**config.mk**
```make
export PLATFORM = ihp-sg13g2
export DESIGN_NAME = uart_bench_agent
export DESIGN_NICKNAME = d
export VERILOG_FILES = /design/src/rtl/uart_bench_agent.sv
export SDC_FILE = /design/constraint.sdc
export NUM_CORES = 1
export LEC_CHECK = 0
export ABC_AREA = 1
export BUFFER_PORTS_ARGS = -buffer_cell sg13g2_buf_2
export CAP_MARGIN = 10
export CORE_MARGIN = 35
export CORE_UTILIZATION = 55
export DETAILED_ROUTE_END_ITERATION = 8
export PLACE_DENSITY_LB_ADDON = 0.15
export SYNTH_ARGS = -nofsm -noshare
export SYNTH_HDL_FRONTEND = slang
export SYNTH_SLANG_ARGS = --single-unit
```
**constraint.sdc**
```tcl
create_clock -name CLK -period 1.26 [get_ports CLK]
set_input_delay 0.189 -clock CLK [delete_from_list [all_inputs] [get_ports CLK]]
set_output_delay 0.189 -clock CLK [all_outputs]
set_load 0.02 [all_outputs]
```
**src/rtl/uart_bench_agent.sv**
```systemverilog
// UART stimulus/monitor agent: serialises queued words onto SER_OUT, deserialises
// and checks frames arriving on SER_IN, and flags a line that has gone quiet.
//
// state    | meaning (shared by the TX and RX FSMs)
// S_IDLE   | line idle; TX waits for FIFO data, RX waits for a 1->0 edge
// S_START  | start bit (TX drives 0; RX checks it at mid-bit)
// S_DATA   | data bits, LSB first
// S_PARITY | parity bit, only reachable when PARITY != 0
// S_STOP   | stop bit (TX drives 1; RX checks it and pushes the frame)
module uart_bench_agent #(
    parameter int CLKS_PER_BIT   = 16,
    parameter int DATA_BITS      = 8,
    parameter int PARITY         = 0,
    parameter int FIFO_DEPTH     = 4,
    parameter int TIMEOUT_CYCLES = 200000
) (
    input  logic                 CLK,
    input  logic                 RESET,
    input  logic [DATA_BITS-1:0] TX_DATA,
    input  logic                 TX_VALID,
    output logic                 TX_READY,
    output logic                 TX_BUSY,
    output logic                 SER_OUT,
    input  logic                 SER_IN,
    output logic [DATA_BITS-1:0] RX_DATA,
    output logic                 RX_VALID,
    input  logic                 RX_READY,
    output logic                 RX_PARITY_ERR,
    output logic                 RX_FRAME_ERR,
    output logic                 RX_OVERFLOW,
    output logic                 TIMEOUT
);

    localparam int AW = $clog2(FIFO_DEPTH);
    localparam int CW = $clog2(CLKS_PER_BIT);
    localparam int WW = $clog2(TIMEOUT_CYCLES + 1);
    localparam logic [AW:0]   DEPTH_CNT = (AW+1)'(FIFO_DEPTH);
    localparam logic [CW-1:0] BIT_LAST  = CW'(CLKS_PER_BIT - 1);
    localparam logic [CW-1:0] HALF_LAST = CW'(CLKS_PER_BIT / 2 - 1);
    localparam logic [3:0]    DATA_LAST = 4'(DATA_BITS - 1);
    localparam logic [WW-1:0] WD_MAX    = WW'(TIMEOUT_CYCLES);
    localparam logic [WW-1:0] WD_PRE    = WW'(TIMEOUT_CYCLES - 1);
    localparam logic          ODD       = (PARITY == 2);
    localparam bit            HAS_PAR   = (PARITY != 0);

    typedef enum logic [2:0] {S_IDLE, S_START, S_DATA, S_PARITY, S_STOP} state_t;

    // ---------------- TX FIFO ----------------
    logic [DATA_BITS-1:0] tx_mem [FIFO_DEPTH];
    logic [AW-1:0]        tx_wr, tx_rd;
    logic [AW:0]          tx_count;
    logic                 tx_full, tx_empty, tx_push, tx_pop;
    logic [DATA_BITS-1:0] tx_head;

    state_t               tx_state;
    logic [CW-1:0]        tx_baud;
    logic [3:0]           tx_bits;
    logic [DATA_BITS-1:0] tx_shift;
    logic                 tx_par;
    logic                 tx_ser;

    assign tx_full  = (tx_count == DEPTH_CNT);
    assign tx_empty = (tx_count == '0);
    assign tx_head  = tx_mem[tx_rd];
    assign tx_push  = TX_VALID && !tx_full;
    assign tx_pop   = !tx_empty &&
                      ((tx_state == S_IDLE) || (tx_state == S_STOP && tx_baud == '0));

    always_ff @(posedge CLK) begin
        if (RESET) begin
            tx_wr    <= '0;
            tx_rd    <= '0;
            tx_count <= '0;
            for (int i = 0; i < FIFO_DEPTH; i++) tx_mem[i] <= '0;
        end else begin
            if (tx_push) begin
                tx_mem[tx_wr] <= TX_DATA;
                tx_wr         <= tx_wr + AW'(1);
            end
            if (tx_pop) tx_rd <= tx_rd + AW'(1);
            case ({tx_push, tx_pop})
                2'b10:   tx_count <= tx_count + 1'b1;
                2'b01:   tx_count <= tx_count - 1'b1;
                default: ;
            endcase
        end
    end

    // ---------------- TX FSM ----------------
    always_ff @(posedge CLK) begin
        if (RESET) begin
            tx_state <= S_IDLE;
            tx_ser   <= 1'b1;
            tx_baud  <= '0;
            tx_bits  <= '0;
            tx_shift <= '0;
            tx_par   <= 1'b0;
        end else if (tx_state == S_IDLE) begin
            if (tx_pop) begin
                tx_state <= S_START;
                tx_ser   <= 1'b0;
                tx_baud  <= BIT_LAST;
                tx_shift <= tx_head;
                tx_par   <= (^tx_head) ^ ODD;
            end
        end else if (tx_baud != '0) begin
            tx_baud <= tx_baud - 1'b1;
        end else begin
            tx_baud <= BIT_LAST;
            case (tx_state)
                S_START: begin
                    tx_state <= S_DATA;
                    tx_ser   <= tx_shift[0];
                    tx_shift <= tx_shift >> 1;
                    tx_bits  <= DATA_LAST;
                end
                S_DATA: begin
                    if (tx_bits != '0) begin
                        tx_ser   <= tx_shift[0];
                        tx_shift <= tx_shift >> 1;
                        tx_bits  <= tx_bits - 1'b1;
                    end else if (HAS_PAR) begin
                        tx_state <= S_PARITY;
                        tx_ser   <= tx_par;
                    end else begin
                        tx_state <= S_STOP;
                        tx_ser   <= 1'b1;
                    end
                end
                S_PARITY: begin
                    tx_state <= S_STOP;
                    tx_ser   <= 1'b1;
                end
                S_STOP: begin
                    // Queued data follows the stop bit with no idle gap.
                    if (tx_pop) begin
                        tx_state <= S_START;
                        tx_ser   <= 1'b0;
                        tx_shift <= tx_head;
                        tx_par   <= (^tx_head) ^ ODD;
                    end else begin
                        tx_state <= S_IDLE;
                    end
                end
                default: tx_state <= S_IDLE;
            endcase
        end
    end

    // ---------------- RX path ----------------
    logic                 rx_s1, rx_s2, rx_prev;
    state_t               rx_state;
    logic [CW-1:0]        rx_baud;
    logic [3:0]           rx_bits;
    logic [DATA_BITS-1:0] rx_shift;
    logic                 rx_par;
    logic                 rx_parity_err, rx_frame_err, rx_overflow;

    logic [DATA_BITS-1:0] rx_mem [FIFO_DEPTH];
    logic [AW-1:0]        rx_wr, rx_rd;
    logic [AW:0]          rx_count;
    logic                 rx_full, rx_empty, rx_pop, rx_req, rx_push, rx_drop;

    assign rx_full  = (rx_count == DEPTH_CNT);
    assign rx_empty = (rx_count == '0);
    assign rx_pop   = !rx_empty && RX_READY;
    assign rx_req   = (rx_state == S_STOP) && (rx_baud == '0) && rx_s2;
    assign rx_push  = rx_req && (!rx_full || rx_pop);
    assign rx_drop  = rx_req && rx_full && !rx_pop;

    always_ff @(posedge CLK) begin
        if (RESET) begin
            rx_s1         <= 1'b1;
            rx_s2         <= 1'b1;
            rx_prev       <= 1'b1;
            rx_state      <= S_IDLE;
            rx_baud       <= '0;
            rx_bits       <= '0;
            rx_shift      <= '0;
            rx_par        <= 1'b0;
            rx_parity_err <= 1'b0;
            rx_frame_err  <= 1'b0;
            rx_overflow   <= 1'b0;
        end else begin
            rx_s1   <= SER_IN;
            rx_s2   <= rx_s1;
            rx_prev <= rx_s2;
            if (rx_state == S_IDLE) begin
                if (!rx_s2 && rx_prev) begin
                    rx_state <= S_START;
                    rx_baud  <= HALF_LAST;
                end
            end else if (rx_baud != '0) begin
                rx_baud <= rx_baud - 1'b1;
            end else begin
                rx_baud <= BIT_LAST;
                case (rx_state)
                    S_START: begin
                        // A line that is high again at mid-bit was a glitch.
                        if (rx_s2) rx_state <= S_IDLE;
                        else begin
                            rx_state <= S_DATA;
                            rx_bits  <= DATA_LAST;
                            rx_par   <= 1'b0;
                        end
                    end
                    S_DATA: begin
                        rx_shift <= {rx_s2, rx_shift[DATA_BITS-1:1]};
                        rx_par   <= rx_par ^ rx_s2;
                        if (rx_bits == '0) rx_state <= HAS_PAR ? S_PARITY : S_STOP;
                        else               rx_bits  <= rx_bits - 1'b1;
                    end
                    S_PARITY: begin
                        if (rx_s2 != (rx_par ^ ODD)) rx_parity_err <= 1'b1;
                        rx_state <= S_STOP;
                    end
                    S_STOP: begin
                        rx_state <= S_IDLE;
                        if (!rx_s2)  rx_frame_err <= 1'b1;
                        if (rx_drop) rx_overflow  <= 1'b1;
                    end
                    default: rx_state <= S_IDLE;
                endcase
            end
        end
    end

    always_ff @(posedge CLK) begin
        if (RESET) begin
            rx_wr    <= '0;
            rx_rd    <= '0;
            rx_count <= '0;
            for (int i = 0; i < FIFO_DEPTH; i++) rx_mem[i] <= '0;
        end else begin
            if (rx_push) begin
                rx_mem[rx_wr] <= rx_shift;
                rx_wr         <= rx_wr + AW'(1);
            end
            if (rx_pop) rx_rd <= rx_rd + AW'(1);
            case ({rx_push, rx_pop})
                2'b10:   rx_count <= rx_count + 1'b1;
                2'b01:   rx_count <= rx_count - 1'b1;
                default: ;
            endcase
        end
    end

    // ---------------- idle watchdog ----------------
    logic [WW-1:0] wd_count;
    logic          wd_clear;
    logic          timeout_q;

    assign wd_clear = tx_pop || rx_req;

    always_ff @(posedge CLK) begin
        if (RESET) begin
            wd_count  <= '0;
            timeout_q <= 1'b0;
        end else if (wd_clear) begin
            wd_count <= '0;
        end else if (wd_count != WD_MAX) begin
            wd_count <= wd_count + 1'b1;
            if (wd_count == WD_PRE) timeout_q <= 1'b1;
        end
    end

    assign TX_READY      = !tx_full;
    assign TX_BUSY       = (tx_state != S_IDLE) || !tx_empty;
    assign SER_OUT       = tx_ser;
    assign RX_DATA       = rx_mem[rx_rd];
    assign RX_VALID      = !rx_empty;
    assign RX_PARITY_ERR = rx_parity_err;
    assign RX_FRAME_ERR  = rx_frame_err;
    assign RX_OVERFLOW   = rx_overflow;
    assign TIMEOUT       = timeout_q;

endmodule

```
==> results of run 1 <==
## cell families (layout without fill, tap and decap cells)
group / count (synthesis) / count (layout) / synth area share
AOI/OAI and AO/OA: 211 / 211 / 0.152
other: 1 / 147 / 0.000563
and+or+nand+nor: 332 / 332 / 0.217
buffers and inverters: 133 / 325 / 0.0683
DFF: 147 / 147 / 0.559
xor gates and xnor gates: 3 / 3 / 0.00338
## metrics by stage
step	worst slack [ns]	total power, mW	hold slack, ns	util
floorplan	-0.0148	9.65	0.253	-
global placement	0.0132	10.6	0.271	0.649
detailed placement	-0.0497	10.7	0.271	0.649
CTS	-0.0197	16.3	0.0299	0.737
global route	-0.223	17.6	0.0141	0.767
finish	-0.133	16.9	0.0386	0.767
## worst max-delay path: cells and delay by family, from the launching register on
kind                   cells  cell delay, ns
AO/OA/AOI/OAI              1            0.07
buffers and inverters     12            0.75
flip-flops                 1            0.19
AND/OR/NAND/NOR            4            0.25
## per-layer routing
| layer | GRT usage | vias to the layer above | routed length (um) |
|---|---|---|---|
| Metal1 | - | 3370 | - |
| Metal2 | 0.153 | 2733 | 13100 |
| Metal4 | 0 | 0 | 582 |
| Metal5 | 0 | - | 0 |
| Metal3 | 0.0984 | 112 | 9600 |
## power by group through the flow
stage | registers, mW | logic (mW) | clock network, mW
floorplan | 7.50 | 2.16 | 0
global placement | 7.57 | 3.07 | 0
detailed placement | 7.58 | 3.11 | 0
CTS | 7.55 | 3.33 | 5.47
global route | 7.62 | 4.28 | 5.69
finish | 7.58 | 3.88 | 5.41
## Yosys cell counts (all sizes together)
library cell  instances
nor2b                 7
nor3                 46
nand2b               15
and2                  1
nand3b                1
buf                  31
nand2               131
o21ai               101
nor4                  5
xnor2                 1
nor2                 83
tiehi                 1
a21oi                95
nand3                34
inv                 102
and3                  5
a22oi                 9
or2                   1
nand4                 3
dfrbpq              147
xor2                  2
a21o                  4
a221oi                2
## cell type report
type | count | area, um^2
tie cells | 147 | 1070
repair buffers | 161 | 1680
fillers | 941 | 5250
inverters | 102 | 626
clock inverters | 13 | 70.8
flip-flops and latches | 147 | 7220
clock buffers | 49 | 1500
multi-input cells | 546 | 5090
## repair_timing
action / 4_1_cts / 5_1_grt
resized for setup: 40 / 97
setup buffers: 17 / 29
endpoints found under the setup margin: 41 / 113
hold buffers: 9 / 0
pin swaps: 9 / 27
endpoints found under the hold margin: 9 / 0
## path summary, 6_finish.rpt
check                  start      endpoint  slack, ns  depth (start not counted)
setup / recovery  rx_baud[0]  RX_FRAME_ERR      -0.13                         17
hold / removal         RESET   RX_OVERFLOW       0.04                          2
setup reg to reg  rx_baud[0]  RX_FRAME_ERR      -0.13                         17
hold reg to reg        rx_s1         rx_s2       0.27                          1
## registers in the layout, indices dropped and copies added (netlist names), 2 cells and up, named ones only
name      cells
rx_mem       32
tx_mem       32
wd_count     18
rx_shift      8
tx_shift      8
rx_baud       4
rx_bits       4
tx_baud       4
tx_bits       4
rx_count      3
rx_state      3
tx_count      3
tx_state      3
rx_rd         2
rx_wr         2
tx_rd         2
tx_wr         2
==> impl_metrics.sql, run 1 <==
INSERT INTO impl_metrics (metric_group, metric, value, unit) VALUES
('synth', 'post_synth_main_area_contributors', 'sg13g2_dfrbpq_1 56%, sg13g2_o21ai_1 7.1%, sg13g2_a21oi_1 6.6%', ''),
('layout', 'final_layout_size_suffix_gt1_frac', '0.215', ''),
('global_routing', 'first_global_vias', '6252', ''),
('sta', 'setup_ws', '-0.133', 'ns'),
('routing', 'detail_route.wl_per_cell', '20.0', 'um'),
('synth', 'synth_area_per_cell', '15.6', 'um^2'),
('critical_path', 'worst_ep_required_time', '1.50', 'ns'),
('pwr', 'power_frac_seq', '0.449', ''),
('synth', 'ys_seq_elements', '147', ''),
('pwr', 'power.leakage', '450', 'nW'),
('die', 'placeableCoreArea', '0.0225', 'mm^2'),
('sta', 'timing.slew.headroom', '0.898', ''),
('clock_network', 'cts.reportedPaths.clkPinSlew', '0.03', 'ns'),
('synth', 'synthesized_area', '0.0129', 'mm^2'),
('critical_path', 'critical_path_top_delay_cell', 'sg13g2_dfrbpq_2', ''),
('layout', 'layout_common_cells', '147 x sg13g2_tiehi, 139 x sg13g2_dfrbpq_1, 101 x sg13g2_o21ai_1, 94 x sg13g2_nand2_1, 90 x sg13g2_inv_1', ''),
('critical_path', 'cp-start-kind', 'register', ''),
('clock_network', 'tritoncts.num_buffers', '49', ''),
('routing', 'detail_route.iter0.violations', '281', ''),
('die', 'rows', '39', ''),
('synth', 'synth_cell_type_count', '34', ''),
('sta', 'finalCriticalPeriod', '1.39', 'ns'),
('placed_design', 'hpwl', '15.9', 'mm'),
('outcome', 'failed_checks', 'fanout limit, setup timing', ''),
('routing', 'first_pass_iters', '4', ''),
('die', 'tapcell.inserted', '0', ''),
('clock_network', 'cts_buffer_depth', '3', ''),
('layout', 'fin_area', '0.0173', 'mm^2'),
('synth', 'post_synth_inst_count', '827', ''),
('sta', 'finalSetupViolCount', '34', ''),
('run', 'drv_cap', '0', ''),
('clock_network', 'tritoncts', 'done', ''),
('layout', 'area_growth_syn_to_layout', '33.9', '%'),
('sta', 'hold_violations', '0', ''),
('placed_design', 'place_area', '0.0146', 'mm^2'),
('global_routing', 'grt_antenna_before_repair', '0', ''),
('pwr', 'internal-power', '12.7', 'mW'),
('critical_path', 'worstSetupPathType', 'register to register', ''),
('synth', 'synth_top_cell_by_area', 'sg13g2_dfrbpq_1', ''),
('placed_design', 'placer_s_final_routability_congestion_estimate', '0.489', ''),
('critical_path', 'crit_path_max_incr_delay', '0.19', 'ns'),
('sta', 'worst-slew-pin-transition', '0.255', 'ns'),
('clock_network', 'clockRootBuffer', 'sg13g2_buf_8', ''),
('clock_network', 'clk_latency', '0.37', 'ns'),
('sta', 'timing.setup.tns', '-1.73', 'ns'),
('pwr', 'power_density', '978', 'mW/mm^2'),
('routing', 'post-route-drc-count', '0', ''),
('placed_design', 'post-place-cells', '1052', ''),
('outcome', 'outcome', 'finished, violations left', ''),
('sta', 'max_freq', '718', 'MHz'),
('die', 'initial_util', '0.573', ''),
('pwr', 'power.share.switching', '0.249', ''),
('sta', 'pins_over_their_fanout_limit', '1', ''),
('global_routing', 'grt_use_total', '0.0614', ''),
('worst_hold_path', 'hold_class', 'primary input to register', ''),
('sta', 'clock_skew', '0.0109', 'ns'),
('global_routing', 'global_route_wire_length_before_repair', '36.5', 'mm'),
('synth', 'yosysSeqAreaShare', '0.559', ''),
('sta', 'final.period_utilization', '1.11', ''),
('clock_network', 'number_of_clock_sinks_seen_by_cts', '147', ''),
('routing', 'totalWireLength', '23.2', 'mm'),
('pwr', 'power.share.combinational', '0.230', ''),
('routing', 'route.antenna.remaining_nets', '0', ''),
('pwr', 'switchingPower', '4.20', 'mW'),
('die', 'ios', '29', ''),
('critical_path', 'critical_path_cell_by_cell', 'inv_4, nand2_2, nor2_2, nand2b_2, nor2_2, inv_2, buf_1, buf_1, buf_1, buf_1, buf_1, buf_1, buf_1, buf_1, buf_1, buf_1, o21ai_1', ''),
('die', 'die_height', '223', 'um'),
('die', 'die_w', '223', 'um'),
('layout', 'most_common_library_cell_in_the_layout_ignoring_fill_and_taps', 'sg13g2_tiehi', ''),
('routing', 'num_vias', '6215', ''),
('placed_design', 'placement.io_buffers', '28', '');
Note: power is estimated with default switching activity, not from simulation.
==> run 2, diff against run 1 <==
--- a/config.mk
+++ b/config.mk
@@ -9,5 +9,4 @@
 export BUFFER_PORTS_ARGS = -buffer_cell sg13g2_buf_2
 export CAP_MARGIN = 10
-export CORE_MARGIN = 35
 export CORE_UTILIZATION = 55
 export DETAILED_ROUTE_END_ITERATION = 8
==> constraint.sdc (replaced) <==
create_clock -name CLK -period 1.26 [get_ports CLK]
set_input_delay 0.189 -clock CLK [delete_from_list [all_inputs] [get_ports CLK]]
set_output_delay 0.189 -clock CLK [all_outputs]
set_load 0.005 [all_outputs]
==> run 2 against run 1 <==
The run still ends with fanout limit, setup timing unresolved. Count of clock-buffer cells in the layout rose by 1. Die area fell by 29%. Final area rose by 0.98%. Core utilization fell by 1.2 points. Global-route usage rose by 2.5 points. Critical path depth fell by 3. Non-clock buffer count rose by 6. Final cell count rose by 0.60%. Sequential share of layout area fell by 0.36 points. Sequential cell count did not move. First-iteration DRC count rose by 33%. Largest power group unchanged.
==> impl_metrics.sql, run 2 (synthesized netlist as in run 1, its figures left out) <==
INSERT INTO impl_metrics (metric_group, metric, value, unit) VALUES
('layout', 'layout_common_cells', '147 x sg13g2_tiehi, 135 x sg13g2_dfrbpq_1, 101 x sg13g2_o21ai_1, 98 x sg13g2_nand2_1, 90 x sg13g2_inv_1', ''),
('routing', 'totalWireLength', '23.2', 'mm'),
('sta', 'max_freq', '741', 'MHz'),
('global_routing', 'grt_use_total', '0.0867', ''),
('global_routing', 'grt_antenna_before_repair', '0', ''),
('sta', 'rsz0062_at_grt', 'true', ''),
('die', 'ios', '29', ''),
('clock_network', 'cts_buffer_depth', '3', ''),
('placed_design', 'placer_s_final_routability_congestion_estimate', '0.472', ''),
('critical_path', 'crit_path_max_incr_delay', '0.19', 'ns'),
('pwr', 'power.leakage', '481', 'nW'),
('sta', 'pins_over_their_fanout_limit', '1', ''),
('die', 'die-area', '0.0354', 'mm^2'),
('die', 'initial_util', '0.558', ''),
('run', 'drv_cap', '0', ''),
('sta', 'clock_skew', '0.00935', 'ns'),
('clock_network', 'tritoncts', 'done', ''),
('die', 'placeableCoreArea', '0.0231', 'mm^2'),
('die', 'rows', '40', ''),
('routing', 'detail_route.iter0.violations', '374', ''),
('die', 'die_height', '188', 'um'),
('critical_path', 'critical_path.max_fanout', '8', ''),
('critical_path', 'critical_path_cell_by_cell', 'inv_4, nand2_2, nor2_2, nand2b_2, nor2_2, inv_2, nor2_2, nand2_2, nor2_2, buf_2, inv_4, nor2_2, inv_2, o21ai_1', ''),
('sta', 'timing.slew.headroom', '0.908', ''),
('sta', 'finalSetupViolCount', '35', ''),
('sta', 'finalCriticalPeriod', '1.35', 'ns'),
('clock_network', 'cts.reportedPaths.clkPinSlew', '0.03', 'ns'),
('critical_path', 'critical_path.endpoint_type', 'register', ''),
('outcome', 'outcome', 'finished, violations left', ''),
('critical_path', 'critical_path_top_delay_cell', 'sg13g2_dfrbpq_2', ''),
('clock_network', 'tritoncts.num_buffers', '49', ''),
('die', 'tapcell.inserted', '0', ''),
('layout', 'final_core_area_utilization', '0.755', ''),
('placed_design', 'post-place-cells', '1065', ''),
('layout', 'num-fill-cells', '971', ''),
('global_routing', 'global_route_wire_length_before_repair', '36.9', 'mm'),
('layout', 'top_regs', 'rx_mem (32), tx_mem (32), wd_count (18)', ''),
('pwr', 'power_density', '975', 'mW/mm^2'),
('global_routing', 'grt_max_degree', '17', ''),
('critical_path', 'worstSetupPathType', 'register to register', ''),
('routing', 'route.detailed.vias_per_inst', '5.34', ''),
('placed_design', 'placement.io_buffers', '28', ''),
('routing', 'first_pass_iters', '5', ''),
('clock_network', 'clk_latency', '0.37', 'ns'),
('sta', 'worst-slew-pin-transition', '0.232', 'ns'),
('routing', 'num_vias', '6258', ''),
('layout', 'final-instance-count-excl-fill', '1172', ''),
('clock_network', 'number_of_clock_sinks_seen_by_cts', '147', ''),
('sta', 'hold_violations', '0', ''),
('clock_network', 'clock_tree.htree_level_count', '5', ''),
('placed_design', 'hpwl', '15.8', 'mm'),
('layout', 'multiInputGateArea', '0.00515', 'mm^2'),
('pwr', 'irDropWorstVdd', '26.5', 'mV'),
('routing', 'detail_route.wl_per_cell', '19.8', 'um'),
('sta', 'max_slew_violation_total_from_the_final_report', '0', ''),
('die', 'die_w', '188', 'um'),
('critical_path', 'cp-start-kind', 'register', ''),
('layout', 'final_layout_size_suffix_gt1_frac', '0.226', ''),
('global_routing', 'first_global_vias', '6252', ''),
('critical_path', 'critical_path.most_common_cell', 'sg13g2_nor2_2', ''),
('layout', 'nets', '1173', ''),
('critical_path', 'worstPathArrival', '1.58', 'ns'),
('routing', 'post-route-drc-count', '0', ''),
('sta', 'hold-worst-slack', '0.0137', 'ns'),
('clock_network', 'clockRootBuffer', 'sg13g2_buf_8', ''),
('worst_hold_path', 'hold_class', 'primary input to register', ''),
('layout', 'ant_cells', '0', ''),
('sta', 'setup_ws', '-0.0895', 'ns'),
('layout', 'sequential_cell_area', '0.00722', 'mm^2'),
('critical_path', 'worst_ep_required_time', '1.49', 'ns'),
('sta', 'final.period_utilization', '1.07', ''),
('layout', 'most_common_library_cell_in_the_layout_ignoring_fill_and_taps', 'sg13g2_tiehi', ''),
('global_routing', 'grt.overflow.total', '0', ''),
('routing', 'route.antenna.remaining_nets', '0', ''),
('pwr', 'p_total', '17.0', 'mW'),
('layout', 'area_growth_syn_to_layout', '35.2', '%'),
('outcome', 'failed_checks', 'fanout limit, setup timing', '');
==> run 2: what timing repair did <==
item,CTS,global route
gates resized for setup,55,100
pin swaps,10,26
hold buffers,8,0
setup endpoints to repair,56,119
setup buffers,20,27
hold endpoints to repair,8,0
==> run 2: area by class of cell <==
type                       instances  area share
timing repair buffer             167       0.101
tie                              147      0.0612
clock buffer                      50      0.0867
inverter                         102      0.0368
sequential                       147       0.415
multi-input combinational        546       0.296
clock inverter                    13     0.00406
==> run 2: path summary, 6_finish.rpt <==
check	depth (start not counted)	from	to	slack, ns
min reg2reg	1	rx_s1	rx_s2	0.27
min	3	TX_DATA[0]	tx_mem[3][0]	0.01
max reg2reg	14	rx_baud[1]	rx_mem[0][6]	-0.09
max	14	rx_baud[1]	rx_mem[0][6]	-0.09
==> run 2: where the power goes <==
group / internal, mW / switching, mW / total (mW)
Combinational: 1.72 / 2.25 / 3.96
Sequential: 7.27 / 0.320 / 7.59
Clock: 3.80 / 1.64 / 5.44
==> run 2: through the flow <==
stage,area [um^2],worst slack [ns],TNS (ns)
global route,17400,-0.202,-6.46
global placement,14700,-0.0237,-0.131
detailed placement,14700,-0.0851,-1.10
finish,17400,-0.0895,-2.13
CTS,16800,-0.0644,-0.499
floorplan,14000,-0.0148,-0.118
==> run 2: worst max-delay path: cells and delay by family (launching register included) <==
kind	cells	cell delay [ns]
simple gates	8	0.64
flops	1	0.19
buf+inv	5	0.30
compound gates	1	0.11
==> run 2: metal layers <==
metal,track usage,routed length (um),share of wire,up-vias
Metal1,-,-,-,3391
Metal2,0.228,12800,0.55,2708
Metal3,0.128,9460,0.41,155
Metal4,0.00264,861,0.037,4
Metal5,0,35,0.0015,-
==> run 3, diff against run 2 <==
- SKIP_LAST_GASP: not set -> 1
==> run 3 against run 2 <==
The run still ends with fanout limit, setup timing unresolved. Die area stayed put. Global-route usage about the same. Clock skew is essentially flat. Core utilization is 0.79 points lower. Worst hold slack improved by 0.00070 ns. Final cell count is essentially flat. Largest cell class unchanged.
==> impl_metrics.sql, run 3 (synthesized netlist as in run 1, its figures left out) <==
INSERT INTO impl_metrics (metric_group, metric, value, unit) VALUES
('outcome', 'failed_checks', 'fanout limit, setup timing', ''),
('sta', 'timing.setup.tns', '-2.10', 'ns'),
('critical_path', 'worstPathArrival', '1.59', 'ns'),
('layout', 'num-fill-cells', '1005', ''),
('layout', 'top_regs', 'rx_mem (32), tx_mem (32), wd_count (18)', ''),
('die', 'die-area', '0.0354', 'mm^2'),
('critical_path', 'critical_path.endpoint_type', 'register', ''),
('global_routing', 'grt.overflow.total', '0', ''),
('placed_design', 'placement.io_buffers', '28', ''),
('clock_network', 'cts_buffer_depth', '3', ''),
('routing', 'first_pass_iters', '4', ''),
('global_routing', 'grt_use_total', '0.0866', ''),
('critical_path', 'critical_path.max_fanout', '5', ''),
('sta', 'setup_ws', '-0.0992', 'ns'),
('sta', 'max_slew_violation_total_from_the_final_report', '0', ''),
('clock_network', 'clockRootBuffer', 'sg13g2_buf_8', ''),
('sta', 'final.period_utilization', '1.08', ''),
('routing', 'metal4WireLength', '831', 'um'),
('sta', 'hold_violations', '0', ''),
('critical_path', 'worstSetupPathType', 'register to register', ''),
('pwr', 'p_total', '16.8', 'mW'),
('clock_network', 'cts.reportedPaths.clkPinSlew', '0.03', 'ns'),
('sta', 'timing.slew.headroom', '0.907', ''),
('layout', 'nets', '1174', ''),
('die', 'die_w', '188', 'um'),
('layout', 'area_growth_syn_to_layout', '33.8', '%'),
('clock_network', 'tritoncts.num_buffers', '49', ''),
('pwr', 'power.share.combinational', '0.225', ''),
('global_routing', 'first_global_vias', '6248', ''),
('global_routing', 'global_route_wire_length_before_repair', '36.9', 'mm'),
('pwr', 'internal-power', '12.7', 'mW'),
('layout', 'ant_cells', '0', ''),
('sta', 'max_freq', '736', 'MHz'),
('pwr', 'power_density', '975', 'mW/mm^2'),
('layout', 'fin_area', '0.0172', 'mm^2'),
('placed_design', 'placer_s_final_routability_congestion_estimate', '0.472', ''),
('clock_network', 'tritoncts', 'done', ''),
('routing', 'totalWireLength', '23.0', 'mm'),
('pwr', 'power.leakage', '484', 'nW'),
('global_routing', 'grt_max_degree', '17', ''),
('run', 'drv_cap', '0', ''),
('pwr', 'power.clock.fraction', '0.324', ''),
('die', 'initial_util', '0.558', ''),
('sta', 'finalSetupViolCount', '35', ''),
('clock_network', 'clock_tree.htree_level_count', '5', ''),
('placed_design', 'hpwl', '15.8', 'mm'),
('die', 'die_height', '188', 'um'),
('sta', 'finalCriticalPeriod', '1.36', 'ns'),
('pwr', 'switchingPower', '4.14', 'mW'),
('outcome', 'outcome', 'finished, violations left', ''),
('routing', 'detail_route.iter0.violations', '309', ''),
('layout', 'final_layout_size_suffix_gt1_frac', '0.206', ''),
('die', 'rows', '40', ''),
('routing', 'detail_route.wl_per_cell', '19.6', 'um'),
('die', 'placeableCoreArea', '0.0231', 'mm^2'),
('die', 'ios', '29', ''),
('placed_design', 'place_area', '0.0147', 'mm^2'),
('sta', 'worst-slew-pin-transition', '0.232', 'ns'),
('routing', 'wl_metal3', '9.41', 'mm'),
('routing', 'wirelength_metal2', '12.8', 'mm'),
('sta', 'rsz0062_at_grt', 'true', ''),
('clock_network', 'clk_latency', '0.37', 'ns'),
('clock_network', 'number_of_clock_sinks_seen_by_cts', '147', ''),
('sta', 'pins_over_their_fanout_limit', '1', ''),
('pwr', 'irDropWorstVdd', '24.9', 'mV'),
('sta', 'clock_skew', '0.00891', 'ns'),
('pwr', 'power.share.switching', '0.247', ''),
('routing', 'route.detailed.vias_per_inst', '5.31', ''),
('routing', 'num_vias', '6229', ''),
('layout', 'most_common_library_cell_in_the_layout_ignoring_fill_and_taps', 'sg13g2_tiehi', ''),
('die', 'tapcell.inserted', '0', ''),
('pwr', 'power_frac_seq', '0.451', ''),
('routing', 'post-route-drc-count', '0', ''),
('critical_path', 'worst_ep_required_time', '1.49', 'ns'),
('layout', 'final_core_area_utilization', '0.747', ''),
('routing', 'route.antenna.remaining_nets', '0', ''),
('layout', 'layout_common_cells', '147 x sg13g2_tiehi, 137 x sg13g2_dfrbpq_1, 101 x sg13g2_o21ai_1, 99 x sg13g2_nand2_1, 93 x sg13g2_buf_1', ''),
('worst_hold_path', 'hold_class', 'primary input to register', ''),
('critical_path', 'cp-start-kind', 'register', ''),
('global_routing', 'grt_antenna_before_repair', '0', '');
-- run 3: cell types whose count changed in the layout (fill, tap and decap cells not counted), moves of 2 or more --
cell / before / now
sg13g2_dfrbpq_2: 12 / 10
sg13g2_nor3_1: 25 / 33
sg13g2_dfrbpq_1: 135 / 137
sg13g2_buf_1: 86 / 93
sg13g2_buf_8: 51 / 45
sg13g2_nor3_2: 21 / 13
sg13g2_inv_1: 90 / 92
sg13g2_a21oi_1: 79 / 84
sg13g2_a21oi_2: 16 / 11
-- run 3: power by group through the flow --
stage | clock network (mW) | logic (mW) | registers, mW
4_1_cts | 5.48 | 3.37 | 7.54
3_3_place_gp | 0 | 3.05 | 7.55
5_1_grt | 5.71 | 4.23 | 7.64
6_report | 5.44 | 3.79 | 7.58
3_5_place_dp | 0 | 3.10 | 7.58
2_1_floorplan | 0 | 2.10 | 7.49
-- run 3: worst paths after layout --
check,start,end,slack [ns],cells after the start
setup / recovery,rx_baud[1],rx_mem[0][6],-0.1,13
hold / removal,TX_DATA[0],tx_mem[3][0],0.01,3
setup reg to reg,rx_baud[1],rx_mem[0][6],-0.1,13
hold reg to reg,rx_s1,rx_s2,0.27,1
-- run 3: final cells by class --
type / count / area (um^2) / share of cell area
clock buffers: 50 / 1510 / 0.0876
clock inverters: 13 / 70.8 / 0.00410
repair buffers: 168 / 1670 / 0.0971
flip-flops and latches: 147 / 7220 / 0.419
multi-input cells: 546 / 5070 / 0.294
inverters: 102 / 633 / 0.0367
tie cells: 147 / 1070 / 0.0619
-- run 3: layer usage --
metal / up-vias / share of wire / global-route usage
Metal4: 0 / 0.036 / 0.00264
Metal2: 2712 / 0.56 / 0.227
Metal3: 133 / 0.41 / 0.129
Metal1: 3384 / - / -
Metal5: - / 0 / 0
-- run 3: stage by stage --
stage | hold slack [ns] | cells | worst slack, ns
finish | 0.0145 | 1173 | -0.0992
global route | 0.0127 | 1173 | -0.211
CTS | 0.000925 | 1154 | -0.0644
detailed placement | 0.265 | 1065 | -0.0851
global placement | 0.265 | 1065 | -0.0237
floorplan | 0.253 | 973 | -0.0148
-- run 3: critical path, stage by stage (launching register included) --
cell             delay [ns]
sg13g2_dfrbpq_2        0.19
sg13g2_inv_4           0.03
sg13g2_nand2_2         0.06
sg13g2_nor2_2          0.07
sg13g2_nand2b_2        0.07
sg13g2_nor2_2          0.08
sg13g2_inv_2           0.05
sg13g2_nor2_2          0.10
sg13g2_nand2_2         0.09
sg13g2_nor2_2          0.10
sg13g2_nand3_1         0.10
sg13g2_buf_2           0.11
sg13g2_buf_2           0.09
sg13g2_o21ai_1         0.10
-- run 3: repair_timing --
| item | 4_1_cts | 5_1_grt |
|---|---|---|
| gates resized for setup | 45 | 78 |
| setup buffers | 20 | 28 |
| hold endpoints to repair | 8 | 0 |
| setup endpoints to repair | 56 | 118 |
| hold buffers | 8 | 0 |
| pin swaps | 10 | 26 |
